--- src/rtl/csm_pkg.sv ---
// Shared types and constants for the CSM port responder and its lock table.
package csm_pkg;
  localparam int NUM_REGS       = 8;
  localparam int TIMEOUT_CYCLES = 16;
  localparam int ADDR_W         = $clog2(NUM_REGS);

  typedef enum logic [1:0] {
    ERR_OK     = 2'b00,
    ERR_ADDR   = 2'b01,
    ERR_LOCKED = 2'b10,
    ERR_PROTO  = 2'b11
  } err_t;

  typedef enum logic [1:0] {
    IDLE   = 2'b00,
    DECODE = 2'b01,
    WDATA  = 2'b10,
    RESP   = 2'b11
  } state_t;

  function automatic logic [NUM_REGS-1:0] reg_onehot(input logic [ADDR_W-1:0] idx);
    logic [NUM_REGS-1:0] v;
    v      = '0;
    v[idx] = 1'b1;
    return v;
  endfunction
endpackage

--- src/rtl/csm_lock_table.sv ---
// Per-port lock ownership: raises the hold request in RESP, resolves same-register
// contention against the peer (PORT_ID 0 wins) and commits hold/release on RESP exit.
module csm_lock_table
  import csm_pkg::*;
#(
  parameter int PORT_ID = 0
) (
  input  logic                clk,
  input  logic                reset_n,
  input  logic                resp_ok_i,
  input  logic [ADDR_W-1:0]   idx_i,
  input  logic                hold_i,
  input  logic                rel_i,
  input  logic [NUM_REGS-1:0] peer_hold_req_i,
  output logic [NUM_REGS-1:0] lock_own_o,
  output logic [NUM_REGS-1:0] hold_req_o,
  output logic                lose_o
);
  logic [NUM_REGS-1:0] own_q, own_d;
  logic [NUM_REGS-1:0] sel;

  assign sel        = reg_onehot(idx_i);
  assign hold_req_o = (resp_ok_i && hold_i) ? sel : '0;
  assign lose_o     = (PORT_ID != 0) && (|(hold_req_o & peer_hold_req_i));
  assign lock_own_o = own_q;

  always_comb begin
    own_d = own_q;
    if (resp_ok_i && !lose_o) begin
      if (hold_i) own_d = own_q | sel;
      if (rel_i)  own_d = own_q & ~sel;
    end
  end

  always_ff @(posedge clk or negedge reset_n) begin
    if (!reset_n) own_q <= '0;
    else          own_q <= own_d;
  end
endmodule

--- src/rtl/csm_port_responder.sv ---
// One processor port onto a lockable 8-entry register file over a multiplexed AD bus.
// Define CSM_WDATA_TIMEOUT_EN to abort a write whose data phase stalls too long.
module csm_port_responder
  import csm_pkg::*;
#(
  parameter int PORT_ID = 0
) (
  input  logic                clk,
  input  logic                reset_n,
  input  logic [7:0]          in_AD,
  input  logic                rw,
  input  logic                enable,
  input  logic                hold,
  input  logic                release_i,
  output logic                ack,
  output logic [1:0]          err,
  output logic [7:0]          out_data,
  output logic [ADDR_W-1:0]   mem_addr,
  output logic                mem_we,
  output logic [7:0]          mem_wdata,
  input  logic [7:0]          mem_rdata,
  output logic [NUM_REGS-1:0] lock_own,
  input  logic [NUM_REGS-1:0] lock_peer,
  output logic [NUM_REGS-1:0] hold_req,
  input  logic [NUM_REGS-1:0] peer_hold_req
);
  state_t            state_q, state_d;
  logic [7:0]        addr_q, addr_d;
  logic              rw_q, rw_d, hold_q, hold_d, rel_q, rel_d;
  err_t              err_q, err_d, dec_err, resp_err;
  logic [ADDR_W-1:0] idx;
  logic              resp_ok, lose, timeout;

  assign idx = addr_q[ADDR_W-1:0];

`ifdef CSM_WDATA_TIMEOUT_EN
  localparam int CNT_W = $clog2(TIMEOUT_CYCLES);
  logic [CNT_W-1:0] stall_q, stall_d;

  assign stall_d = (state_q == WDATA && !enable) ? stall_q + 1'b1 : '0;
  assign timeout = (state_q == WDATA) && !enable && (stall_q == CNT_W'(TIMEOUT_CYCLES - 1));

  always_ff @(posedge clk or negedge reset_n) begin
    if (!reset_n) stall_q <= '0;
    else          stall_q <= stall_d;
  end
`else
  assign timeout = 1'b0;
`endif

  // Error checks in priority order; only the first failing rule is reported.
  always_comb begin
    dec_err = ERR_OK;
    if (addr_q[7:ADDR_W] != '0)     dec_err = ERR_ADDR;
    else if (lock_peer[idx])        dec_err = ERR_LOCKED;
    else if (hold_q && rel_q)       dec_err = ERR_PROTO;
    else if (rel_q && !lock_own[idx]) dec_err = ERR_PROTO;
  end

  always_comb begin
    state_d = state_q;
    addr_d  = addr_q;
    rw_d    = rw_q;
    hold_d  = hold_q;
    rel_d   = rel_q;
    err_d   = err_q;
    ack     = 1'b0;
    mem_we  = 1'b0;
    unique case (state_q)
      IDLE: begin
        if (enable) begin
          addr_d  = in_AD;
          rw_d    = rw;
          hold_d  = hold;
          rel_d   = release_i;
          state_d = DECODE;
        end
      end
      DECODE: begin
        err_d = dec_err;
        if (dec_err == ERR_OK && rw_q) begin
          ack     = 1'b1;
          state_d = WDATA;
        end else begin
          state_d = RESP;
        end
      end
      WDATA: begin
        if (enable) begin
          mem_we  = 1'b1;
          state_d = RESP;
        end else if (timeout) begin
          err_d   = ERR_PROTO;
          state_d = RESP;
        end
      end
      RESP: begin
        ack     = 1'b1;
        state_d = IDLE;
      end
      default: state_d = IDLE;
    endcase
  end

  always_ff @(posedge clk or negedge reset_n) begin
    if (!reset_n) begin
      state_q <= IDLE;
      addr_q  <= '0;
      rw_q    <= 1'b0;
      hold_q  <= 1'b0;
      rel_q   <= 1'b0;
      err_q   <= ERR_OK;
    end else begin
      state_q <= state_d;
      addr_q  <= addr_d;
      rw_q    <= rw_d;
      hold_q  <= hold_d;
      rel_q   <= rel_d;
      err_q   <= err_d;
    end
  end

  assign resp_ok = (state_q == RESP) && (err_q == ERR_OK);

  csm_lock_table #(.PORT_ID(PORT_ID)) u_locks (
    .clk             (clk),
    .reset_n         (reset_n),
    .resp_ok_i       (resp_ok),
    .idx_i           (idx),
    .hold_i          (hold_q),
    .rel_i           (rel_q),
    .peer_hold_req_i (peer_hold_req),
    .lock_own_o      (lock_own),
    .hold_req_o      (hold_req),
    .lose_o          (lose)
  );

  // Losing a same-cycle lock race turns an otherwise good response into a peer-lock error.
  assign resp_err  = lose ? ERR_LOCKED : err_q;
  assign err       = (state_q == RESP) ? resp_err : ERR_OK;
  assign out_data  = (state_q == RESP && !rw_q && resp_err == ERR_OK) ? mem_rdata : '0;
  assign mem_addr  = idx;
  assign mem_wdata = mem_we ? in_AD : '0;
endmodule

--- config.mk ---
export PLATFORM = ihp-sg13g2
export DESIGN_NAME = csm_port_responder
export DESIGN_NICKNAME = d
export VERILOG_FILES = /design/src/rtl/csm_pkg.sv /design/src/rtl/csm_lock_table.sv /design/src/rtl/csm_port_responder.sv
export SDC_FILE = /design/constraint.sdc
export NUM_CORES = 1
export LEC_CHECK = 0
export ABC_AREA = 1
export BUFFER_PORTS_ARGS = -buffer_cell sg13g2_buf_2
export CAP_MARGIN = 20
export CORE_MARGIN = 25
export CORE_UTILIZATION = 44
export DETAILED_ROUTE_END_ITERATION = 16
export PLACE_DENSITY_LB_ADDON = 0.25
export SYNTH_ARGS = -nofsm -noshare
export SYNTH_HDL_FRONTEND = slang
export SYNTH_SLANG_ARGS = --single-unit
--- constraint.sdc ---
create_clock -name clk -period 0.9 [get_ports clk]
set_input_delay 0.045 -clock clk [delete_from_list [all_inputs] [get_ports clk]]
set_output_delay 0.045 -clock clk [all_outputs]
set_load 0.02 [all_outputs]
==> results.md, run 1 <==
- Compound-Gate Fraction of Synth Area: 7.83%
- Kind of critical path: reg -> out
- IO buf count: 68
- Reg-to-reg slack, setup: -0.29 ns
- Fin crit share: 142%
- Dpl hpwl: 5480 um
- Sequential fraction of design power: 42.4%
- Commonest non-fill, non-tap cells in the layout: buf_2, buf_1, nand2_1
- Vias in the first global route: 1609
- Max-fanout violation count: 0
- Grt total ovfl: 0
- Net Count, Synth: 233
- Reg-to-Reg Start: addr_q[0]$_DFFE_PN0P_
- Metal4 routed WL: 333 um
- TAP cells: 0
- Core footprint: 5840 sq um
- Critical path destination: ack
- First-pass GRT wire length: 10500 um
- Num CTS Buffers: 5
- Fin Hold WS: 0.0302 ns
- Clock Tree Buf Depth: 2
- Layout net count: 358
- Routed Antenna Nets: 0
- Average cell area after synthesis: 13.7 sq um
- Total track usage: 5.91%
- Clk Latency, worst-skew pair: 0.20 ns
- Placed cell areas: 3410 sq um
- Crit path launch: addr_q[1]$_DFFE_PN0P_
- CTS Hold Buffers Added: 0
- WP buf/inv: 3
- Critical path, cell by cell: buf_8, inv_8, nor2_2, nand3_1, nand2_2, nor2_2, nand2_2, nand2_2, nand2_2, nand3_1, nand2_1, buf_2
- Metal3 WL: 2950 um
- Worst path required time: 0.85 ns
- Mapped Area: 2660 sq um
- Placed Instances: 286
- Area share of the largest cell type after synthesis: 42.3%
- Min-delay worst type: in -> reg
- Worst slew margin: 91.8%
- Worst Reg-to-Reg Cells: 11
- H-tree levels: 2
- Initial Utilization: 45.6%
- Worst setup SP type: flip-flop
- Psw: 1.73 mW
- Clock root cell: buf_4
- Synth area leader: dfrbpq_1
- WP depth: 12
- Metal2 wire length: 4110 um
- Largest net degree at the start of global routing: 9
- Setup Skew: 0.00237 ns
- Cells after Synth: 195
- Failing checks: negative setup slack
- CTS Sinks: 23
- Gate power share: 48.6%
- Max-slew violation count: 0
- Status: complete, but fails checks
- # fillers: 280
- Largest family of logic cells by synthesized area: simple AND/OR/NAND/NOR gates
- Maximum VDD drop: 0.0152 V
- Final GP Congestion: 0.560
- Clock power share: 9.1%
- Leakage: 148 nW
- Max stage delay on crit path: 0.20 ns
- Initial DRC Count: 123
- Most common cell after layout, fill and taps aside: buf_2
- Dominant cells by area after synthesis: dfrbpq_1, nand2_1, nor2b_1, o21ai_1, nor2_1
- Critical Path Fanout Max: 6
- Data arrival, critical path: 1.23 ns
- Worst-Margin Slew: 0.207 ns
- Peak Freq: 785 MHz
- Pwr dens: 1280 nW/um^2
- Via/cell ratio: 5.26
- ANT cells: 0
- Setup WS post-layout: -0.374 ns
- Area grow syn2layout: 52.5%
- CP endpoint kind: primary output
- Post-Layout Cell Count: 321
- RSZ-0062 raised after global routing: yes
- Endpoints failing hold: 0
- Delay-heaviest family, CP: simple AND/OR/NAND/NOR gates
- CP max-delay cell: dfrbpq_2
- Sequential fraction of the synthesis area: 42.3%
- Die footprint: 16300 sq um
- Cell variety after synth: 24
- Max_cap viols: 0
- DIE WIDTH: 128 um
- Final design area excluding fillers: 4060 sq um
- Initial antenna violation count: 0
- Post-synthesis xor/xnor area fraction: 0%
- Number of synthesized register bits: 23
- WL/cell: 23.0 um
- # IOs: 77
- P_int: 3.46 mW
- Critical Path Most Common Cell: nand2_2
- Post-route DRC violation count: 0
- Synthesis Warnings: 1
- Period minus WS final: 1.27 ns
- Clock transition at path regs: 0.05 ns
- Share of cells above drive strength 1: 48.0%
- Mux cell area share after synthesis: 0.681%
- CTS tree: done
- Via Count: 1688
- Floorplan row count: 20
- Routed WL: 7390 um
- Pre-antenna DRT Iters: 4
- Switching Fraction: 33.4%
- Die H: 128 um
- Worst r2r dst: u_locks.lock_own_o[4]$_DFFE_PN0P_
- Area share of and/or/nand/nor cells after synthesis: 38.1%
- Final setup fails: 37
[repair_timing]
item,4_1_cts,5_1_grt
setup buffers,17,18
pin swaps,6,16
endpoints found under the setup margin,30,43
gates resized for setup,34,28
cloned,0,0
[final cells by class]
type                            count  area (sq um)  share of cell area, %
Multi-Input combinational cell    141          1360                   33.5
Timing Repair Buffer              127          1320                   32.6
Sequential cell                    23          1140                   28.0
Inverter                           22           147                   3.62
Clock buffer                        7          87.1                   2.14
Clock inverter                      1          5.44                  0.134
[worst min-delay path, cell delays in order]
cell and delay, ns:
buf_2 0.05, nor2_1 0.04, a21oi_1 0.04
[per-stage QoR]
step / power [mW] / setup WS [ns] / setup TNS [ns] / utilization, %
2_1_floorplan: 3.50 / 0.00595 / 0 / -
3_3_place_gp: 4.04 / -0.119 / -0.325 / 58.4
3_5_place_dp: 4.07 / -0.125 / -0.380 / 58.4
4_1_cts: 4.87 / -0.292 / -4.37 / 64.8
5_1_grt: 5.52 / -0.484 / -7.33 / 69.5
6_report: 5.20 / -0.374 / -4.65 / 69.5
[power by group through the flow]
| stage | Combinational, mW | Clock, mW | Sequential, mW |
|---|---|---|---|
| 2_1_floorplan | 1.27 | 0 | 2.23 |
| 3_3_place_gp | 1.85 | 0 | 2.19 |
| 3_5_place_dp | 1.87 | 0 | 2.19 |
| 4_1_cts | 2.19 | 0.477 | 2.20 |
| 5_1_grt | 2.75 | 0.520 | 2.25 |
| 6_report | 2.52 | 0.471 | 2.20 |
[cell usage after synthesis]
master    number
nor2b_1       17
buf_8          1
buf_16         2
nand3_1       11
a21oi_1        6
nor2_2         5
nor2_1        21
nor4_1         2
inv_8          1
nand4_1        1
nor2b_2        4
dfrbpq_1      23
nand2_2        7
buf_1          5
nor3_2         2
mux2_1         1
nand2_1       40
inv_1         20
nand3b_1       1
o21ai_1       17
inv_2          1
nor3_1         5
nand2b_2       1
buf_2          1
[sequential cells by signal, summed over array words and instances (netlist names)]
register            flops
err_q                   2
hold_q                  1
rw_q                    1
rel_q                   1
addr_q                  8
state_q                 2
u_locks.lock_own_o      8
[how the worst min path moves through the flow]
stage / start / end / cells after the start
2_1_floorplan: reset_n / addr_q[0]$_DFFE_PN0P_ / 0
3_3_place_gp: hold / hold_q$_DFFE_PN0P_ / 3
3_5_place_dp: hold / hold_q$_DFFE_PN0P_ / 3
4_1_cts: hold / hold_q$_DFFE_PN0P_ / 3
5_1_grt: reset_n / state_q[1]$_DFFE_PN0P_ / 1
6_report: rw / rw_q$_DFFE_PN0P_ / 3
[routing by layer]
layer	part of all wire (%)	up-vias	global-route usage, %
Metal1	-	880	-
Metal2	56	754	16.0
Metal3	40	54	8.53
Metal4	4.5	0	0
Metal5	0	-	0
[logic make-up (layout without fill, tap and decap cells)]
family	count (synthesis)	after routing
simple gates	117	117
mux	1	1
flops	23	23
compound gates	23	23
buf+inv	31	157
Note: power is estimated with default switching activity, not from simulation.
==> inputs of run 2 (changes only) <==
CORE_UTILIZATION = 45   (was 44)
CTS_BUF_LIST = sg13g2_buf_4 sg13g2_buf_8   (was not set)
HOLD_SLACK_MARGIN = 0.05   (was not set)
==> run 2 against run 1 <==
Compared with the run above:
- the flow still finishes with violations (negative setup slack)
- critical endpoint unchanged
- critical path depth did not move
- non-clock buffer count fell by 1
- final area fell by 0.94%
- clock-buffer cell count fell by 2
- first-iteration DRC count fell by 62%
- register-to-register slack improved by 0.10 ns
- worst hold slack improved by 0.086 ns
- core utilization rose by 3.9 points
- via count fell by 4.4%
==> results.md, run 2 (synthesis gave the netlist of run 1 again) <==
- Post-Layout Cell Count: 320 (-0.31%)
- Layout net count: 357 (-0.28%)
- Worst Reg-to-Reg Cells: 13 (+2)
- Clock Tree Buf Depth: 2 (unchanged)
- CTS tree: done
- Commonest non-fill, non-tap cells in the layout: buf_2, buf_1, nand2_1
- Data arrival, critical path: 1.17 ns (-0.06 ns)
- Setup Skew: 0.00357 ns (+0.00120 ns)
- Setup WS post-layout: -0.316 ns (+0.0577 ns)
- Period minus WS final: 1.22 ns (-0.0577 ns)
- Area grow syn2layout: 51.1%
- Worst path required time: 0.85 ns (about the same)
- Via/cell ratio: 5.04 (-4.1%)
- Pwr dens: 1230 nW/um^2 (-4.0%)
- Routed Antenna Nets: 0 (unchanged)
- Status: complete, but fails checks
- Pre-antenna DRT Iters: 4 (unchanged)
- Routed WL: 6960 um (-5.8%)
- Initial antenna violation count: 0 (unchanged)
- Max-fanout violation count: 0 (unchanged)
- Peak Freq: 822 MHz (+4.7%)
- Floorplan row count: 19 (-5.0%)
- Die H: 127 um (-0.68%)
- Metal2 wire length: 3780 um (-8.1%)
- Area of the multi-input gates: 1340 sq um (-1.3%)
- H-tree levels: 2 (unchanged)
- Num CTS Buffers: 5 (unchanged)
- Endpoints failing hold: 0 (unchanged)
- Post-route DRC violation count: 0 (unchanged)
- Share of cells above drive strength 1: 44.1% (-3.9 points)
- Worst setup SP type: flip-flop
- Sequential standard cell area: 1130 sq um (-0.16%)
- Metal4 routed WL: 92 um (-72%)
- DIE WIDTH: 127 um (-0.68%)
- IO buf count: 68 (unchanged)
- Metal3 WL: 3090 um (+5.0%)
- Fin crit share: 135% (-6.4 points)
- Min-delay worst type: in -> reg
- TAP cells: 0 (unchanged)
- ANT cells: 0 (unchanged)
- Clock root cell: buf_4
- Final GP Congestion: 0.589 (+5.1%)
- WL/cell: 21.8 um (-5.5%)
- Most common cell after layout, fill and taps aside: buf_2
- Hold Path Origin: enable
- # fillers: 257 (-8.2%)
- Worst r2r dst: state_q[0]$_DFFE_PN0P_
- Clk Latency, worst-skew pair: 0.20 ns (about the same)
- Critical Path Fanout Max: 5 (-1)
- Grt total ovfl: 0 (unchanged)
- Total track usage: 6.15% (+0.25 points)
- Initial Utilization: 48.6% (+3.0 points)
- Core footprint: 5480 sq um (-6.2%)
- Vias in the first global route: 1670 (+3.8%)
- Kind of critical path: reg -> out
- Dpl hpwl: 5280 um (-3.6%)
- Largest net degree at the start of global routing: 9 (unchanged)
- Worst-Margin Slew: 0.315 ns (+0.108 ns)
- Placed Instances: 284 (-0.70%)
- Die footprint: 16100 sq um (-1.4%)
- Initial DRC Count: 47 (-62%)
- Clock transition at path regs: 0.05 ns (about the same)
- Worst slew margin: 87.5% (-4.3 points)
- First-pass GRT wire length: 11000 um (+4.1%)
- Fin Hold WS: 0.116 ns (+0.0858 ns)
- # IOs: 77 (unchanged)
- Via Count: 1614 (-4.4%)
- Top Metal Used: Metal4
- Final setup fails: 37 (unchanged)
- CP endpoint kind: primary output
- Maximum VDD drop: 0.0151 V (-0.82%)
- Max-slew violation count: 0 (unchanged)
- Setup WS pre-CTS: -0.0692 ns (+0.0562 ns)
- Max_cap viols: 0 (unchanged)
- Failing checks: negative setup slack
- Leakage: 125 nW (-15%)
- Critical path destination: ack
- Crit path launch: addr_q[1]$_DFFE_PN0P_
- CTS Sinks: 23 (unchanged)
- RSZ-0062 raised after global routing: yes
- Reg-to-reg slack, setup: -0.19 ns (+0.10 ns)
- Reg-to-Reg Start: addr_q[1]$_DFFE_PN0P_
## run 2: area by class of cell
| cell class | instances | share of cell area [%] |
|---|---|---|
| Multi-Input combinational cell | 141 | 33.4 |
| Timing Repair Buffer | 126 | 32.6 |
| Sequential cell | 23 | 28.2 |
| Inverter | 22 | 3.65 |
| Clock buffer | 5 | 1.80 |
| Clock inverter | 3 | 0.406 |
## run 2: power by group
part / internal, mW / switching (mW) / total, mW
Clock: 0.215 / 0.235 / 0.451
Combinational: 1.08 / 1.22 / 2.30
Sequential: 1.98 / 0.213 / 2.19
Total: 3.27 / 1.67 / 4.94
## run 2: repair_timing
item,in CTS,in global routing
setup buffers,22,4
endpoints found under the setup margin,28,48
endpoints found under the hold margin,13,0
pin swaps,12,12
resized for setup,27,25
hold buffers,12,0
## run 2: worst max-delay path, stage by stage (launching register included)
cell	delay, ns
dfrbpq_2	0.20
buf_8	0.09
inv_8	0.03
nor2_2	0.09
nand3_1	0.11
nand2_1	0.07
nor2_2	0.04
nand2_2	0.03
nand2_2	0.05
nand2_2	0.04
nand3_1	0.07
nand2_1	0.05
buf_2	0.10
## run 2: worst min path at each step
stage | end | cells past startpoint
floorplan | addr_q[0]$_DFFE_PN0P_ | 0
global placement | hold_q$_DFFE_PN0P_ | 3
detailed placement | hold_q$_DFFE_PN0P_ | 3
CTS | state_q[0]$_DFFE_PN0P_ | 4
global route | addr_q[7]$_DFFE_PN0P_ | 4
finish | addr_q[7]$_DFFE_PN0P_ | 4
## run 2: per-stage QoR
| step | total power [mW] | TNS, ns | cell area, sq um | utilization [%] |
|---|---|---|---|---|
| after floorplan | 3.50 | 0 | 2670 | - |
| after detailed placement | 4.02 | -0.272 | 3370 | 61.5 |
| final | 4.94 | -3.72 | 4020 | 73.4 |
| after global routing | 5.27 | -6.83 | 4020 | 73.4 |
| after CTS | 4.79 | -3.01 | 3910 | 71.4 |
| after global placement | 3.99 | -0.175 | 3370 | 61.5 |
## run 2: layer usage
metal,GRT usage [%],vias up
Metal3,10.0,12
Metal4,0,0
Metal2,15.2,721
Metal1,-,881
Metal5,0,-
==> inputs of run 3 (changes only) <==
==> constraint.sdc (replaced) <==
create_clock -name clk -period 0.9 [get_ports clk]
set_input_delay 0.09 -clock clk [delete_from_list [all_inputs] [get_ports clk]]
set_output_delay 0.09 -clock clk [all_outputs]
set_load 0.02 [all_outputs]
==> run 3 against run 2 <==
Compared with the run above:
- cell count is 4.7% lower
- sequential cell count stayed put
- sequential share of layout area is 1.8 points higher
- sequential power hardly changed
- the run still ends with negative setup slack unresolved
- global-route usage is 0.54 points lower
- highest routed layer unchanged
- critical path type unchanged
- maximum frequency is 2.4% lower
- core utilization is 4.2 points lower
- critical path depth is 1 lower
==> results.md, run 3 (synthesis gave the netlist of run 1 again) <==
- Status: complete, but fails checks
- Failing checks: negative setup slack
- Worst setup SP type: flip-flop
- Initial antenna violation count: 0 (unchanged)
- WP buf/inv: 2 (-1)
- # IOs: 77 (unchanged)
- Kind of critical path: reg -> out
- Placed Instances: 288 (+1.4%)
- Fin crit share: 138% (+3.3 points)
- Fin Hold WS: 0.0780 ns (-0.0379 ns)
- Pre-antenna DRT Iters: 4 (unchanged)
- Hold Path Origin: rw
- Max-fanout violation count: 0 (unchanged)
- Critical path, cell by cell: buf_4, nor3_2, nand2_1, nand2_1, nor2_2, nand2_2, nand2_2, nand2_2, nand3_1, nand2_2, buf_8
- Die footprint: 16100 sq um (unchanged)
- Area of the multi-input gates: 1360 sq um (+0.94%)
- # fillers: 297 (+16%)
- TAP cells: 0 (unchanged)
- Maximum VDD drop: 0.0220 V (+45%)
- Reg-to-reg slack, setup: -0.24 ns (-0.05 ns)
- Clock transition at path regs: 0.05 ns (about the same)
- Delay-heaviest family, CP: simple AND/OR/NAND/NOR gates
- Commonest non-fill, non-tap cells in the layout: buf_2, buf_1, nand2_1
- Clock Tree Buf Depth: 2 (unchanged)
- Worst-Margin Slew: 0.247 ns (-0.0680 ns)
- Data arrival, critical path: 1.16 ns (about the same)
- Num CTS Buffers: 5 (unchanged)
- Grt total ovfl: 0 (unchanged)
- Period minus WS final: 1.25 ns (+0.0301 ns)
- ANT cells: 0 (unchanged)
- Floorplan row count: 19 (unchanged)
- CTS Hold Buffers Added: 0 (-12)
- Peak Freq: 802 MHz (-2.4%)
- Post-Layout Cell Count: 305 (-4.7%)
- Clock root cell: buf_4
- Setup WS post-layout: -0.346 ns (-0.0301 ns)
- Clk Latency, worst-skew pair: 0.19 ns (about the same)
- Core footprint: 5480 sq um (unchanged)
- Worst Reg-to-Reg Cells: 13 (unchanged)
- IO buf count: 68 (unchanged)
- Layout net count: 342 (-4.2%)
- Sequential standard cell area: 1140 sq um (+0.16%)
- Critical Path Most Common Cell: nand2_2
- Max stage delay on crit path: 0.21 ns (about the same)
- Worst hold path depth: 3 (-1)
- Pwr dens: 1300 nW/um^2 (+5.6%)
- Dpl hpwl: 5480 um (+3.8%)
- Reg-to-Reg Start: addr_q[0]$_DFFE_PN0P_
- Max_cap viols: 0 (unchanged)
- Vias in the first global route: 1531 (-8.3%)
- Initial Utilization: 48.6% (unchanged)
- Routed WL: 6660 um (-4.3%)
- H-tree levels: 2 (unchanged)
- CP max-delay cell: dfrbpq_2
- Largest net degree at the start of global routing: 9 (unchanged)
- Final setup fails: 37 (unchanged)
- Leakage: 129 nW (+3.3%)
- DIE WIDTH: 127 um (unchanged)
- Max-slew violation count: 0 (unchanged)
- Total track usage: 5.61% (-0.54 points)
- Worst r2r dst: state_q[0]$_DFFE_PN0P_
- Worst slew margin: 90.2% (+2.7 points)
- CTS Sinks: 23 (unchanged)
- Via Count: 1519 (-5.9%)
- Share of cells above drive strength 1: 47.5% (+3.5 points)
- CP endpoint kind: primary output
- Worst path required time: 0.81 ns (-0.04 ns)
- Most common cell after layout, fill and taps aside: buf_2
- Via/cell ratio: 4.98 (-1.3%)
- CTS tree: done
- RSZ-0062 raised after global routing: yes
- First-pass GRT wire length: 9810 um (-10%)
- Endpoints failing hold: 0 (unchanged)
- Critical Path Fanout Max: 7 (+2)
- Worst Hold Path EP: rw_q$_DFFE_PN0P_
- Initial DRC Count: 79 (+68%)
- Routed Antenna Nets: 0 (unchanged)
- Area grow syn2layout: 42.4%
- Die H: 127 um (unchanged)
- Min-delay worst type: in -> reg
- Post-route DRC violation count: 0 (unchanged)
- WL/cell: 21.8 um (+0.43%)
- Setup Skew: 0.00558 ns (+0.00201 ns)
- Final GP Congestion: 0.598 (+1.6%)
==> run 3: changes by cell type in the layout (fill, tap and decap cells not counted), moves of 2 or more <==
cell and delta:
buf_1 -4, buf_2 +2, buf_8 -2, dlygate4sd3_1 -12
nand2_1 -3, nand2_2 +3
==> run 3: worst reg2reg max path: cells and delay by family, from the launching register on <==
kind / cells / stage delay, ns
and+or+nand+nor: 10 / 0.57
DFF: 1 / 0.21
buffers and inverters: 3 / 0.24
==> run 3: power by group <==
part / total [mW] / internal [mW] / switching (mW)
Clock: 0.438 / 0.215 / 0.223
Sequential: 2.19 / 1.98 / 0.212
Combinational: 2.29 / 1.08 / 1.20
Total: 4.92 / 3.28 / 1.64
==> run 3: stage by stage <==
step	power [mW]	util (%)	setup TNS, ns	worst slack [ns]	instance area (sq um)
final	4.92	69.2	-3.51	-0.346	3790
after floorplan	3.50	-	0	0.00595	2680
after global routing	5.25	69.2	-6.40	-0.439	3790
after global placement	4.13	62.9	-0.321	-0.120	3450
after CTS	4.76	66.9	-3.65	-0.339	3670
after detailed placement	4.16	62.9	-0.430	-0.135	3450
==> run 3: worst max-delay path by stage <==
stage | startpoint | to | slack [ns] | cells after the start
6_report | addr_q[0]$_DFFE_PN0P_ | ack | -0.35 | 11
5_1_grt | addr_q[0]$_DFFE_PN0P_ | ack | -0.44 | 11
2_1_floorplan | addr_q[0]$_DFFE_PN0P_ | err_q[0]$_DFFE_PN0P_ | 0.006 | 8
3_3_place_gp | addr_q[2]$_DFFE_PN0P_ | ack | -0.12 | 12
3_5_place_dp | addr_q[2]$_DFFE_PN0P_ | ack | -0.13 | 12
4_1_cts | addr_q[1]$_DFFE_PN0P_ | ack | -0.34 | 12
==> run 3: per-layer routing <==
metal | vias up | global-route usage, % | wire length (um)
Metal1 | 849 | - | -
Metal2 | 643 | 13.2 | 3420
Metal3 | 27 | 9.65 | 3090
Metal4 | 0 | 0 | 148
Metal5 | - | 0 | 0
==> run 3: what timing repair did <==
item	in CTS	in global routing
setup buffers	10	3
resized for setup	21	22
endpoints found under the hold margin	0	0
pin swaps	9	4
setup endpoints to repair	29	44
==> run 3: cell type report <==
| type | count | area share [%] |
|---|---|---|
| clock inverters | 3 | 0.430 |
| repair buffers | 111 | 28.2 |
| clock buffers | 5 | 1.91 |
| inverters | 22 | 3.73 |
| multi-input cells | 141 | 35.8 |
| flip-flops and latches | 23 | 29.9 |
